File: config.mk
export PLATFORM = asap7
export DESIGN_NAME = fifo_pop_reader
export DESIGN_NICKNAME = d
export VERILOG_FILES = /design/src/rtl/fifo_reader_pkg.sv /design/src/rtl/fifo_skid_buf.sv /design/src/rtl/fifo_pop_reader.sv
export SDC_FILE = /design/constraint.sdc
export NUM_CORES = 1
export LEC_CHECK = 0
export ABC_AREA = 1
export BUFFER_PORTS_ARGS = -buffer_cell BUFx2_ASAP7_75t_R
export CAP_MARGIN = 0
export CORE_MARGIN = 1.2
export CORE_UTILIZATION = 55
export CORNER = BC
export CTS_BUF_LIST = BUFx8_ASAP7_75t_R
export CTS_CLUSTER_DIAMETER = 20
export DETAILED_ROUTE_END_ITERATION = 16
export PLACE_DENSITY_LB_ADDON = 0.3
export SLEW_MARGIN = 15
export SYNTH_ARGS = -nofsm -noshare
export SYNTH_HDL_FRONTEND = slang
export SYNTH_SLANG_ARGS = --single-unit
File: constraint.sdc
# times in ps, capacitances in fF
create_clock -name clk -period 220 [get_ports clk]
set_input_delay 22 -clock clk [delete_from_list [all_inputs] [get_ports clk]]
set_output_delay 22 -clock clk [all_outputs]
set_load 5 [all_outputs]
File: src/rtl/fifo_reader_pkg.sv
// -----------------------------------------------------------------------------
// fifo_reader_pkg
// Shared types and sizing helpers for the fifo_pop_reader block.
//   state_t     : reader FSM states (IDLE, RUN, FLUSH)
//   drop_cnt_w  : width of the flush drop counter for a given FIFO depth
//                 (one bit of headroom over the depth so a full FIFO fits)
// -----------------------------------------------------------------------------
package fifo_reader_pkg;

    typedef enum logic [1:0] {
        IDLE  = 2'd0,
        RUN   = 2'd1,
        FLUSH = 2'd2
    } state_t;

    function automatic int drop_cnt_w(input int depth);
        return $clog2(depth + 1) + 1;
    endfunction

    localparam int DEFAULT_DEPTH  = 8;
    localparam int DEFAULT_DROP_W = drop_cnt_w(DEFAULT_DEPTH);

endpackage

File: src/rtl/fifo_skid_buf.sv
// -----------------------------------------------------------------------------
// fifo_skid_buf
// Two-entry in-order valid/ready buffer. Entry 0 is the head and drives the
// registered output directly; entry 1 is the skid slot used while the
// downstream stalls.
// Ports:
//   clk, rst   : clock, synchronous active-high reset
//   wr, din    : write strobe and data (caller never writes when full unless a
//                read completes in the same cycle)
//   rd_ready   : downstream ready
//   dout, valid: registered head word and its valid
//   occ        : occupancy 0..2
// -----------------------------------------------------------------------------
module fifo_skid_buf #(
    parameter int width = 16
) (
    input  logic             clk,
    input  logic             rst,
    input  logic             wr,
    input  logic [width-1:0] din,
    input  logic             rd_ready,
    output logic [width-1:0] dout,
    output logic             valid,
    output logic [1:0]       occ
);

    logic [width-1:0] d1;
    logic             v1;
    logic             rd;

    assign rd  = valid && rd_ready;
    // Entry 1 is only ever valid behind a valid entry 0.
    assign occ = {v1, valid & ~v1};

    // NOTE: sequential state uses non-blocking assignments so every flop
    // samples the pre-edge values regardless of statement order.
    always_ff @(posedge clk) begin
        if (rst) begin
            valid <= 1'b0;
            v1    <= 1'b0;
            dout  <= '0;
            // NOTE: the skid slot holds no observable value while v1=0; it is
            // cleared anyway so the whole buffer shares one reset branch.
            d1    <= '0;
        end else if (rd) begin
            if (v1) begin
                dout <= d1;
                if (wr) d1 <= din;   // shift and refill: occupancy stays 2
                else    v1 <= 1'b0;
            end else begin
                if (wr) dout  <= din; // pass-through: occupancy stays 1
                else    valid <= 1'b0;
            end
        end else if (wr) begin
            if (!valid) begin
                dout  <= din;
                valid <= 1'b1;
            end else begin
                d1 <= din;
                v1 <= 1'b1;
            end
        end
    end

endmodule

File: src/rtl/fifo_pop_reader.sv
// -----------------------------------------------------------------------------
// fifo_pop_reader
// Consumer-side engine for the flop FIFO: pops words while the FIFO is
// non-empty and the skid buffer has room, and presents them on a registered
// valid/ready stream. A flush request drains the FIFO and discards its words,
// counting the discards.
// Ports:
//   clk, rst               : clock, synchronous active-high reset
//   fifo_dout, fifo_pndng  : FIFO head word and non-empty flag
//   fifo_pop               : combinational pop strobe to the FIFO
//   out_data, out_valid    : registered downstream stream
//   out_ready              : downstream ready
//   out_parity             : even parity of out_data (FIFO_READER_PARITY_EN only)
//   flush                  : one-cycle drain request (ignored while flushing)
//   flush_busy             : high while flushing
//   flush_drops            : words discarded by the last flush, saturating
// Optional feature macro: FIFO_READER_PARITY_EN
// -----------------------------------------------------------------------------
module fifo_pop_reader
    import fifo_reader_pkg::*;
#(
    parameter int width = 16,
    parameter int depth = 8
) (
    input  logic                         clk,
    input  logic                         rst,
    input  logic [width-1:0]             fifo_dout,
    input  logic                         fifo_pndng,
    output logic                         fifo_pop,
    output logic [width-1:0]             out_data,
    output logic                         out_valid,
    input  logic                         out_ready,
`ifdef FIFO_READER_PARITY_EN
    output logic                         out_parity,
`endif
    input  logic                         flush,
    output logic                         flush_busy,
    output logic [drop_cnt_w(depth)-1:0] flush_drops
);

    localparam int               drop_w   = drop_cnt_w(depth);
    localparam logic [drop_w-1:0] drop_max = '1;

`ifdef FIFO_READER_PARITY_EN
    // Parity travels through the buffer as an extra bit so it stays aligned
    // with its word.
    localparam int buf_w = width + 1;
`else
    localparam int buf_w = width;
`endif

    state_t           state;
    state_t           state_next;
    logic [1:0]       occ;
    logic             beat;
    logic             run_pop;
    logic             drain_pop;
    logic [buf_w-1:0] buf_din;
    logic [buf_w-1:0] buf_dout;

    assign beat = out_valid && out_ready;

    // NOTE: every combinational output gets a default before the case so no
    // path leaves it unassigned (which would infer a latch).
    always_comb begin
        run_pop   = 1'b0;
        drain_pop = 1'b0;
        case (state)
            // Room exists when not full, or when full but the head leaves now.
            // A flush request suppresses the pop in its own cycle.
            RUN:     run_pop   = fifo_pndng && !flush && (occ != 2'd2 || beat);
            // Discard only once every buffered word has been delivered.
            FLUSH:   drain_pop = fifo_pndng && (occ == 2'd0);
            default: ;
        endcase
    end

    assign fifo_pop   = run_pop || drain_pop;
    assign flush_busy = (state == FLUSH);

    always_comb begin
        state_next = state;
        case (state)
            IDLE:    state_next = RUN;
            RUN:     if (flush) state_next = FLUSH;
            FLUSH:   if (occ == 2'd0 && !fifo_pndng) state_next = RUN;
            default: state_next = IDLE;
        endcase
    end

    always_ff @(posedge clk) begin
        if (rst) begin
            state       <= IDLE;
            flush_drops <= '0;
        end else begin
            state <= state_next;
            if (state == RUN && flush)
                flush_drops <= '0;
            else if (drain_pop && flush_drops != drop_max)
                flush_drops <= flush_drops + drop_w'(1);
        end
    end

`ifdef FIFO_READER_PARITY_EN
    assign buf_din    = {^fifo_dout, fifo_dout};
    assign out_data   = buf_dout[width-1:0];
    assign out_parity = buf_dout[width];
`else
    assign buf_din    = fifo_dout;
    assign out_data   = buf_dout;
`endif

    fifo_skid_buf #(
        .width (buf_w)
    ) u_skid (
        .clk      (clk),
        .rst      (rst),
        .wr       (run_pop),
        .din      (buf_din),
        .rd_ready (out_ready),
        .dout     (buf_dout),
        .valid    (out_valid),
        .occ      (occ)
    );

endmodule
### Word level (Yosys, flattened, before mapping)

Index checks and enable logic that the tools add are counted.

* add/sub/neg operators: 1
* equal/unequal tests: 11
* multiplexer cells: 23
* bitwise gates (word level): 2
* reductions and logical operators: 22

Operators by type and width (number)
* 16-bit two-way mux: 9
* 2-bit != test (second input constant): 6
* 1-bit two-way mux: 11
* 1-bit logical AND: 7
* 2-bit one-hot mux with 3 select lines: 1
* 3-bit AND reduction: 2
* 2-bit nonzero test: 3
* 5-bit by 1-bit adder with 5-bit output (second input constant): 1
* 5-bit != test (second input constant): 1
* 2-bit logical NOT: 2
* 2-bit two-way mux: 2
* 2-bit by 1-bit != test with 1-bit output (second input constant): 2
* 2-bit AND reduction: 2
* 4-bit AND reduction: 1
* 2-bit by 1-bit equality test with 1-bit output (second input constant): 1
* 2-bit equality test (second input constant): 1
* 1-bit logical NOT: 2
* 1-bit logical OR: 2
* 2-bit OR reduction: 1
* 1-bit AND: 1
* 1-bit NOT: 1

* register bits after elaboration: 41
* input bits: 21
* output and inout bits: 24
* word-level logic and storage cells: 65

### Longest topological paths before layout

Gate-level depths: netlist of run 1.

* word-level depth: 9
* gate-level depth with buffers: 8
* depth with buffers taken out: 7

### Modules after synthesis

A second synthesis of run 1 with hierarchy kept.

* cell total of the unflattened synthesis: 274
* area, all modules: 36.392 µm²

Modules (own cells, without submodules)
* fifo_skid_buf: times used 1, cells an instance 211, area an instance 28.533 µm², sequential area each 9.914 µm²
* fifo_pop_reader: times used 1, cells an instance 63, area an instance 7.859 µm², sequential area each 2.041 µm²

### Least setup slack after synthesis of run 1

OpenSTA, ideal clock, no wires.

* path kind: reg2reg
* start: reg state[0]
* end: reg u_skid.dout[10]
* setup time: 13.9 ps
* data arrival time: 168.5 ps
* required time: 206.1 ps
* path slack: 37.6 ps
* cell stages (with the launch flop): 8
* path buffers: 1
* clock period less this slack: 182.4 ps
* cell sequence: DFFHQNx1 -> INVx2 -> AND4x1 -> NOR2x2 -> NOR2x2 -> BUFx6f -> NAND2x1 -> AOI21x1

* cells in the longest elaborated chain, start to end: 4
* elaborated cells between the ends (all ways): 5
* those cells by class: eq/ne: 1; mux: 1; reduce/logical: 3

Ends and longest elaborated chain
* start, declared: line fifo_pop_reader.sv:52 `state_t state;`
* start signal, assigned: line fifo_pop_reader.sv:96 `state <= state_next;`
* 2-bit by 1-bit equality test with 1-bit output (*): line fifo_pop_reader.sv:68 `case (state)`
* 1-bit two-way mux (*): line fifo_pop_reader.sv:68
* 2-bit nonzero test (no source line)
* 3-bit AND reduction (no source line) (*)
* end signal, assigned: line fifo_skid_buf.sv:51 `if (wr) dout <= din;`
* end signal, assigned: line fifo_skid_buf.sv:56 `dout <= din;`
* end, declared: line fifo_skid_buf.sv:22 `output logic [width-1:0] dout,`

Every way passes the cells marked *; elsewhere a longest branch is shown, timed or not.
A chain may end at the register's enable or synchronous reset.

### Worst setup path after layout of run 1

* start: reg u_skid.v1
* end: out fifo_pop

* cells in the longest elaborated chain, start to end: 7
* elaborated cells between the ends (all ways): 10
* those cells by class: eq/ne: 1; mux: 2; bitwise: 2; reduce/logical: 5

Ends and longest elaborated chain
* start, declared: line fifo_skid_buf.sv:28 `logic v1;`
* start signal, assigned: line fifo_skid_buf.sv:40 `v1 <= 1'b0;`
* start signal, assigned: line fifo_skid_buf.sv:49 `else v1 <= 1'b0;`
* start signal, assigned: line fifo_skid_buf.sv:60 `v1 <= 1'b1;`
* 1-bit NOT: line fifo_skid_buf.sv:33 `assign occ = {v1, valid & ~v1};`
* 1-bit AND: line fifo_skid_buf.sv:33
* 2-bit != test: line fifo_pop_reader.sv:71 `RUN: run_pop = fifo_pndng && !flush && (occ != 2'd2 || beat);`
* 1-bit logical OR: line fifo_pop_reader.sv:71
* 1-bit logical AND: line fifo_pop_reader.sv:71
* 1-bit two-way mux: line fifo_pop_reader.sv:68
* 1-bit logical OR (*): line fifo_pop_reader.sv:78 `assign fifo_pop = run_pop || drain_pop;`
* end, declared: line fifo_pop_reader.sv:29 `output logic fifo_pop,`

Marks and branches as above.

==> results of run 1 <==
==> final cells by class <==
| type | instances | area share (%) |
|---|---|---|
| Multi-Input combinational cell | 177 | 46.75 |
| Sequential cell | 41 | 29.86 |
| Timing Repair Buffer | 60 | 11.26 |
| Inverter | 48 | 5.340 |
| Tap cell | 56 | 4.068 |
| Clock buffer | 6 | 2.615 |
| Clock inverter | 1 | 0.1090 |
==> repair_timing <==
action,4_1_cts,5_1_grt
hold buffers,6,4
endpoints found under the setup margin,0,1
resized for setup,0,2
hold endpoints to repair,6,4
==> Yosys cell counts, drive strengths merged, types with 2 or more instances <==
cell type  count
NAND3          2
OAI21         33
NOR2          43
INV           48
AOI21         37
DFFHQN        41
BUF           16
XOR2           3
NOR3           2
OA21           6
AO21          21
AND3           2
NAND2         25
==> report_power, final <==
group / total [mW] / internal (mW) / switching [mW] / leakage, nW
Clock: 0.216 / 0.124 / 0.0917 / 0.930
Sequential: 0.294 / 0.290 / 0.00385 / 6.84
Combinational: 0.0795 / 0.0294 / 0.0501 / 16.2
Total: 0.589 / 0.444 / 0.146 / 23.9
==> tightest hold or removal path, stage by stage <==
cell and delay [ps]:
BUFx2 12, AOI21x1 6, NOR2x1 7
==> metal layers <==
metal  share of wire, %  wire, µm  global-route usage [%]
M2                   45       240                   15.54
M3                   45       238                   11.39
M4                  6.2        33                   2.381
M5                  4.1        22                   2.352
M6                    0         0                       0
M7                    0         0                       0
==> cell families (layout without fill, tap and decap cells) <==
group,Yosys count,count (layout)
compound gates,97,97
simple gates,77,77
buf+inv,64,115
flops,41,41
xor+xnor,3,3
==> sequential cells by signal (all words and copies together) (netlist names) <==
register,cells
u_skid.v1,1
u_skid.d1,16
state,2
flush_drops,5
u_skid.valid,1
u_skid.dout,16
==> worst max-delay path by stage <==
stage,from,end,slack (ps)
after floorplan,state[0],u_skid.dout[10],38
after global placement,state[1],u_skid.v1,29
after detailed placement,state[1],u_skid.v1,27
after CTS,u_skid.v1,fifo_pop,2
after global routing,u_skid.v1,fifo_pop,1
final,u_skid.v1,fifo_pop,8
==> impl_results.md, run 1 <==
- Hold path cells: 3
- Core Rows: 28
- First-pass GRT wire length: 919 µm
- Core region area: 59.19 µm²
- Cell Area, Placed: 38.29 µm²
- Cell variety after synth: 22
- Clock skew: 2.181 ps
- TritonCTS Sinks: 41
- # port buffers: 44
- CTS Buf Count: 5
- Core Util, Final: 67.81%
- Period utilization: 96.47%
- Post-CTS Setup Inserts: 0
- Compound-Gate Fraction of Synth Area: 30.90%
- Final setup vio count: 0
- Worst-path clk slew: 13 ps
- Worst-path cell chain: NAND2x1 > INVx1 > AND3x1 > AO21x1 > BUFx2
- Worst hold endpoint: u_skid.d1[2]
- Arr. time, crit path: 190 ps
- Post-synthesis adder-cell area fraction: 0%
- Maximum vdd ir drop: 4.579 mV
- Antenna Violating Nets Remaining: 0
- Top FF cell, synth: DFFHQNx1
- CP bufs+invs: 2
- 1st-pass router iterations: 3
- CTS tree: done
- Synth area leaders: DFFHQNx1, AOI21x1, OAI21x1
- Ant diodes: 0
- Die width: 10.30 µm
- DP HPWL: 411.2 µm
- Avg Cell Area, Syn: 0.1218 µm²
- Most common cell after layout, fill and taps aside: BUFx2
- Final std cells w/o fill: 389
- Die height: 10.30 µm
- Crit-path slowest cell: DFFHQNx2
- Post-route cell area: 40.14 µm²
- Pre-CTS setup slack: 26.55 ps
- CP Max Fanout: 7
- Clock latency on the worst-skew pair: 36 ps
- Worst path depth: 5
- Crit path launch type: register
- Max Cap Viol: 0
- Kind of critical path: reg -> out
- Proportion of layout cells with a drive suffix above 1: 26.73%
- Largest family of logic cells by synthesized area: compound AO/OA/AOI/OAI gates
- Fillers: 341
- Endpoint class of the critical path: output port
- Capturing point of the worst reg2reg path: u_skid.v1
- Worst-margin pin slew: 129.3 ps
- Leakage: 23.93 nW
- Synth warn: 1
- Cells after DPL: 372
- R2R depth: 5
- Seq/Total Area, Yosys: 34.80%
- Launching point of the worst reg2reg path: state[1]
- Fin crit period: 212.2 ps
- CTS H-tree lvls: 2
- Post-layout nets: 354
- CP max stage delay: 55 ps
- Yosys top cell area share: 34.80%
- Hold Startpoint: fifo_dout[2]
- RSZ-0062 raised after global routing: no
- Pin count of the biggest net entering global routing: 33
- FMAX: 4.712 GHz
- Multi-input combinational cell area: 18.76 µm²
- Total wire length: 534 µm
- Post-DR wirelength/cell: 1.373 µm
- R2R Setup Slk: 34 ps
- Clock Path Buffers: 2
- Worst min-delay path class: in -> reg
- XOR/XNOR Fraction of Synth Area: 1.401%
- Fin. max-slew vios: 0
- Crit-path leading delay family: flip-flops
- Post-DR vias/cell: 5.797
- Total GRT Usage: 6.471%
- # DRC: 0
- Root Driver: BUFx8
- Post-Syn Instances: 282
- Sequential cell area: 11.98 µm²
- Vias in the first global route: 2,126
- Worst slew margin: 59.60%
- Design Power: 0.5893 mW
- Area of the die: 106.1 µm²
- Initial DRC count: 52
- Final hold vios: 0
- #FFs+latches synth: 41
- Async S/R FF share, synth: 0%
- Hold Slack: 0.4272 ps
- IO Pins: 45
- GR Overflow Total: 0
- Dominant cell type by area after synthesis: DFFHQNx1
- Status: completed
- Post-synth net total: 303
- Final WS setup: 7.756 ps
- Req. time, crit path: 198 ps
- Pwr Density: 14,680 nW/µm²
- Initial core utilization: 58.03%
- Placer Congestion: 0.5410
- Simple-gate area share of the yosys netlist: 22.33%
- Most frequent cells in the layout: BUFx2, INVx1, NOR2x1
- Cell Area, Synth: 34.35 µm²
- P&R area growth vs syn: 16.85%
- Fin Setup TNS: 0 ps
- Detailed-route via count: 2,255
Note: power is estimated with default switching activity, not from simulation.
==> run 2: changes to the inputs <==
- CELL_PAD_IN_SITES_DETAIL_PLACEMENT: unset -> 1
- CELL_PAD_IN_SITES_GLOBAL_PLACEMENT: unset -> 1
- CORE_UTILIZATION: 55 -> 45
==> run 2 against run 1 <==
Cell count is 4.1% higher. Cell area increased by 2.5%. Clock power increased by 8%. Sequential power is essentially flat. Clock skew grew 0.25 ps. Sequential cell count unchanged. Critical path depth unchanged. Register-to-register slack better by 2 ps. Fmax increased by 3.3%. Total power grew 3.2%. Routed wire length up 20%. Non-clock buffer count increased by 9. Critical endpoint unchanged. Highest routed layer unchanged.
==> impl_results.md, run 2 (synthesis results as in run 1) <==
- Status: completed
- WL M3: 272 µm
- IO Pins: 45
- Endpoint class of the critical path: output port
- Initial core utilization: 47.20%
- Largest registers: u_skid.d1 x16, u_skid.dout x16, flush_drops x5
- Core Util, Final: 56.56%
- Root Driver: BUFx8
- Final setup vio count: 0
- Launching point of the worst reg2reg path: u_skid.v1
- Pwr Density: 14,770 nW/µm²
- Post-layout nets: 363
- Clock Path Buffers: 2
- Fin Setup TNS: 0 ps
- GR Overflow Total: 0
- Worst slew margin: 77.33%
- Design Power: 0.6080 mW
- DP HPWL: 479.6 µm
- Hold Slack: 0.8337 ps
- Wire length on M2: 295 µm
- Die width: 11.14 µm
- Post-route cell area: 41.16 µm²
- Core region area: 72.77 µm²
- Cells after DPL: 381
- Vias in the first global route: 2,226
- Final std cells w/o fill: 405
- Clock latency on the worst-skew pair: 38 ps
- Clock skew: 2.427 ps
- Crit path launch type: register
- Die height: 11.14 µm
- Hold path cells: 3
- RSZ-0062 raised after global routing: no
- # DRC: 0
- Maximum vdd ir drop: 3.954 mV
- Core Rows: 31
- Period utilization: 93.38%
- Ant diodes: 0
- Pin count of the biggest net entering global routing: 33
- # port buffers: 44
- CP Max Fanout: 7
- Final WS setup: 14.56 ps
- Area of the die: 124.0 µm²
- Worst-path clk slew: 13 ps
- CTS Buf Count: 5
- Most frequent cells in the layout: BUFx2, INVx1, NOR2x1, DFFHQNx1, AOI21x1
- Antenna Violating Nets Remaining: 0
- CTS tree: done
- Max Cap Viol: 0
- Fillers: 550
- Detailed-route via count: 2,332
- Pre-CTS setup slack: 30.05 ps
- Placer Congestion: 0.5285
- Post-DR vias/cell: 5.758
- Final hold vios: 0
- Fin crit period: 205.4 ps
- Worst hold endpoint: u_skid.d1[15]
- First-pass GRT wire length: 1059 µm
- Total GRT Usage: 6.572%
- P&R area growth vs syn: 19.82%
- 1st-pass router iterations: 2
- R2R Setup Slk: 37 ps
- Hold Startpoint: fifo_dout[15]
- Leakage: 24.93 nW
- Worst min-delay path class: in -> reg
- TritonCTS Sinks: 41
- Worst-margin pin slew: 72.54 ps
- M4 wire len: 42 µm
- Cell Area, Placed: 38.72 µm²
- R2R depth: 8
- Arr. time, crit path: 183 ps
- Capturing point of the worst reg2reg path: u_skid.dout[8]
- Fin. max-slew vios: 0
- Kind of critical path: reg -> out
- Most common cell after layout, fill and taps aside: BUFx2
- Proportion of layout cells with a drive suffix above 1: 28.86%
- CTS H-tree lvls: 2
- Initial DRC count: 56
- Post-DR wirelength/cell: 1.578 µm
- FMAX: 4.868 GHz
- Req. time, crit path: 198 ps
- Total wire length: 639 µm
-- run 2: cell types whose count changed in the layout (fill, tap and decap cells not counted), sizes merged --
cell / previous run / this run
BUF: 66 / 75
INV: 49 / 50
-- run 2: worst max path at each step --
stage / end / from / slack (ps) / depth (start not counted)
6_report: fifo_pop / state[0] / 15 / 5
5_1_grt: fifo_pop / state[0] / 9 / 5
4_1_cts: fifo_pop / u_skid.v1 / 3 / 5
3_5_place_dp: u_skid.dout[5] / u_skid.v1 / 30 / 7
3_3_place_gp: u_skid.dout[6] / u_skid.v1 / 35 / 7
2_1_floorplan: u_skid.dout[10] / state[0] / 38 / 7
-- run 2: power by group --
| part | switching [mW] | internal (mW) |
|---|---|---|
| sequential | 0.00343 | 0.289 |
| combinational | 0.0518 | 0.0307 |
| clock | 0.104 | 0.128 |
-- run 2: repair_timing --
| action | CTS | global route |
|---|---|---|
| hold buffers | 11 | 2 |
| setup buffers | 0 | 3 |
| endpoints found under the setup margin | 1 | 1 |
| resized for setup | 1 | 0 |
| pin swaps | 0 | 0 |
| endpoints found under the hold margin | 11 | 2 |
-- run 2: area by class of cell --
class | instances | area [µm²] | area share (%)
clock buffer | 6 | 1.050 | 2.550
clock inverter | 2 | 0.1604 | 0.3897
inverter | 48 | 2.143 | 5.207
multi-input combinational | 177 | 18.76 | 45.59
sequential | 41 | 11.97 | 29.08
tap | 62 | 1.808 | 4.392
timing repair buffer | 69 | 5.263 | 12.79
-- run 2: critical path: stages, from the launching register on --
cell      delay, ps
DFFHQNx1         49
INVx2            13
NOR2x1           13
AND3x1           34
AO21x1           17
BUFx2            19
-- run 2: per-layer routing --
metal,part of all wire (%),vias to the layer above,global-route usage [%]
M7,0,-,0
M6,0,0,0
M5,4.4,0,2.355
M4,6.6,27,2.242
M3,43,86,11.33
M2,46,1216,16.32
M1,-,1003,-
==> run 3: changes to the inputs <==
- ABC_AREA: 1 -> unset
- CORE_UTILIZATION: 45 -> 39
- SETUP_SLACK_MARGIN: unset -> 2.0
==> run 3 against run 2 <==
Via count shrank 17%. Cell count shrank 20%. Non-clock buffer count is 21 lower. Utilization is 8.6 points lower. Total power is 7.1% higher. Die area down 2.0%. Combinational power rose by 20%. Critical path depth increased by 1. Synthesized cell count shrank 21%.
==> impl_results.md, run 3 <==
- Status: completed
- Pin count of the biggest net entering global routing: 35
- Yosys top cell area share: 41.23%
- Arr. time, crit path: 226 ps
- Sequential share of power: 47.6%
- Largest registers: u_skid.d1 x16, u_skid.dout x16, flush_drops x5
- Hold-fix buffers at CTS: 0
- Kind of critical path: reg -> reg
- Synth area leaders: DFFHQNx1, OA211x2, NAND2x1
- Cell Area, Placed: 32.99 µm²
- IO Pins: 45
- Worst-path clk slew: 12 ps
- CTS H-tree lvls: 2
- FMAX: 5.068 GHz
- RSZ-0062 raised after global routing: no
- Post-Syn Instances: 223
- # port buffers: 44
- Maximum vdd ir drop: 4.912 mV
- Proportion of layout cells with a drive suffix above 1: 45.63%
- Switching portion of total power: 24.67%
- Post-synthesis adder-cell area fraction: 0%
- Area of the die: 121.5 µm²
- CP Max Fanout: 32
- Worst slew margin: 81.36%
- Sw power: 0.1606 mW
- Post-synth net total: 244
- Most frequent cells in the layout: BUFx2, DFFHQNx1, NAND2x1
- Pre-CTS setup slack: 26.54 ps
- Post-route cell area: 34.28 µm²
- Clock latency on the worst-skew pair: 36 ps
- First-pass GRT wire length: 860 µm
- 1st-pass router iterations: 2
- Largest family of logic cells by synthesized area: compound AO/OA/AOI/OAI gates
- Final hold vios: 0
- Final setup vio count: 0
- Worst min-delay path class: in -> reg
- Synth warn: 1
- Clock skew: 1.612 ps
- Crit path launch type: register
- Top FF cell, synth: DFFHQNx1
- Simple-gate area share of the yosys netlist: 18.25%
- Die width: 11.02 µm
- Die height: 11.02 µm
- DP HPWL: 378.8 µm
- Max Cap Viol: 0
- Cell Int Power: 0.4904 mW
- Most common cell in the netlist: DFFHQNx1
- Cell variety after synth: 26
- Endpoint class of the critical path: register
- TritonCTS Sinks: 41
- # DRC: 0
- Root Driver: BUFx8
- Post-DR wirelength/cell: 1.563 µm
- XOR/XNOR Fraction of Synth Area: 0.5530%
- Post-layout nets: 283
- Total GRT Usage: 5.329%
- Core Rows: 31
- Post-CTS Setup Inserts: 0
- Final WS setup: 22.67 ps
- Cell Area, Synth: 29.00 µm²
- Clock Path Buffers: 2
- Pwr Density: 18,990 nW/µm²
- Worst-margin pin slew: 59.64 ps
- Gate power share: 15.2%
- Ant diodes: 0
- P&R area growth vs syn: 18.20%
- Clock power frac: 37.1%
- CTS Buf Count: 5
- Cts repair resizes: 0
- Core region area: 71.41 µm²
- Fin Setup TNS: 0 ps
- Initial core utilization: 40.61%
- Leakage: 21.44 nW
- Dominant cell type by area after synthesis: DFFHQNx1
- Most common cell after layout, fill and taps aside: BUFx2
- Avg Cell Area, Syn: 0.1300 µm²
- Total wire length: 508 µm
- Compound-Gate Fraction of Synth Area: 30.57%
- CTS tree: done
- Post-DR vias/cell: 5.985
- Fin crit period: 197.3 ps
- Async S/R FF share, synth: 0%
- Req. time, crit path: 249 ps
- Period utilization: 89.70%
- Post-synth top cells: DFFHQNx1, NAND2x1, OA211x2
- Initial DRC count: 47
- Vias in the first global route: 1,902
- #FFs+latches synth: 41
- Detailed-route via count: 1,945
- Antenna Violating Nets Remaining: 0
- Placer Congestion: 0.5038
- Fin. max-slew vios: 0
- Seq/Total Area, Yosys: 41.23%
- GR Overflow Total: 0
[run 3: final cells by class]
cell class,count,area [µm²]
Clock inverter,1,0.05832
Timing Repair Buffer,48,3.674
Multi-Input combinational cell,138,14.32
Inverter,28,1.239
Sequential cell,41,11.96
Tap cell,62,1.808
Clock buffer,7,1.225
Fill cell,493,37.14
[run 3: power groups by stage]
stage,Combinational (mW),Sequential (mW),Clock [mW]
CTS,0.100,0.310,0.245
floorplan,0.0734,0.318,0
finish,0.0991,0.310,0.242
detailed placement,0.100,0.319,0
global placement,0.0995,0.319,0
global route,0.104,0.311,0.254
[run 3: cells by family (layout without fill, tap and decap cells)]
kind of cell / count (synthesis) / count (layout)
compound gates: 79 / 79
xor+xnor: 1 / 1
buf+inv: 44 / 84
flops: 41 / 41
simple gates: 58 / 58
[run 3: layer usage]
layer / wire (µm) / GRT usage, % / up-vias
M1: - / - / 833
M2: 246 / 12.85 / 1018
M3: 198 / 8.630 / 63
M4: 34 / 2.451 / 31
M5: 29 / 2.470 / 0
M6: 0 / 0 / 0
M7: 0 / 0 / -
[run 3: per-stage QoR]
stage          total power [mW]  hold WS, ps  util [%]  instances
5_1_grt                  0.6691        4.035     48.00        325
2_1_floorplan            0.3914        28.57         -        223
3_3_place_gp             0.4185        40.17     46.20        317
6_report                 0.6510        4.571     48.00        325
4_1_cts                  0.6556        4.014     48.00        325
3_5_place_dp             0.4191        40.46     46.20        317
[run 3: path summary, 6_finish.rpt]
kind / from / endpoint / slack, ps / depth (start not counted)
max reg2reg: state[1] / u_skid.d1[5] / 23 / 6
min reg2reg: flush_drops[4] / flush_drops[4] / 40 / 1
min: flush / state[0] / 5 / 3
max: state[1] / u_skid.d1[5] / 23 / 6
[run 3: critical path, stage by stage, from the launching register on]
cell and delay [ps]:
DFFHQNx1 46, INVx2 11, OR4x2 38, OR3x2 27, BUFx6f 20, NAND2x1 14, OA211x2 21
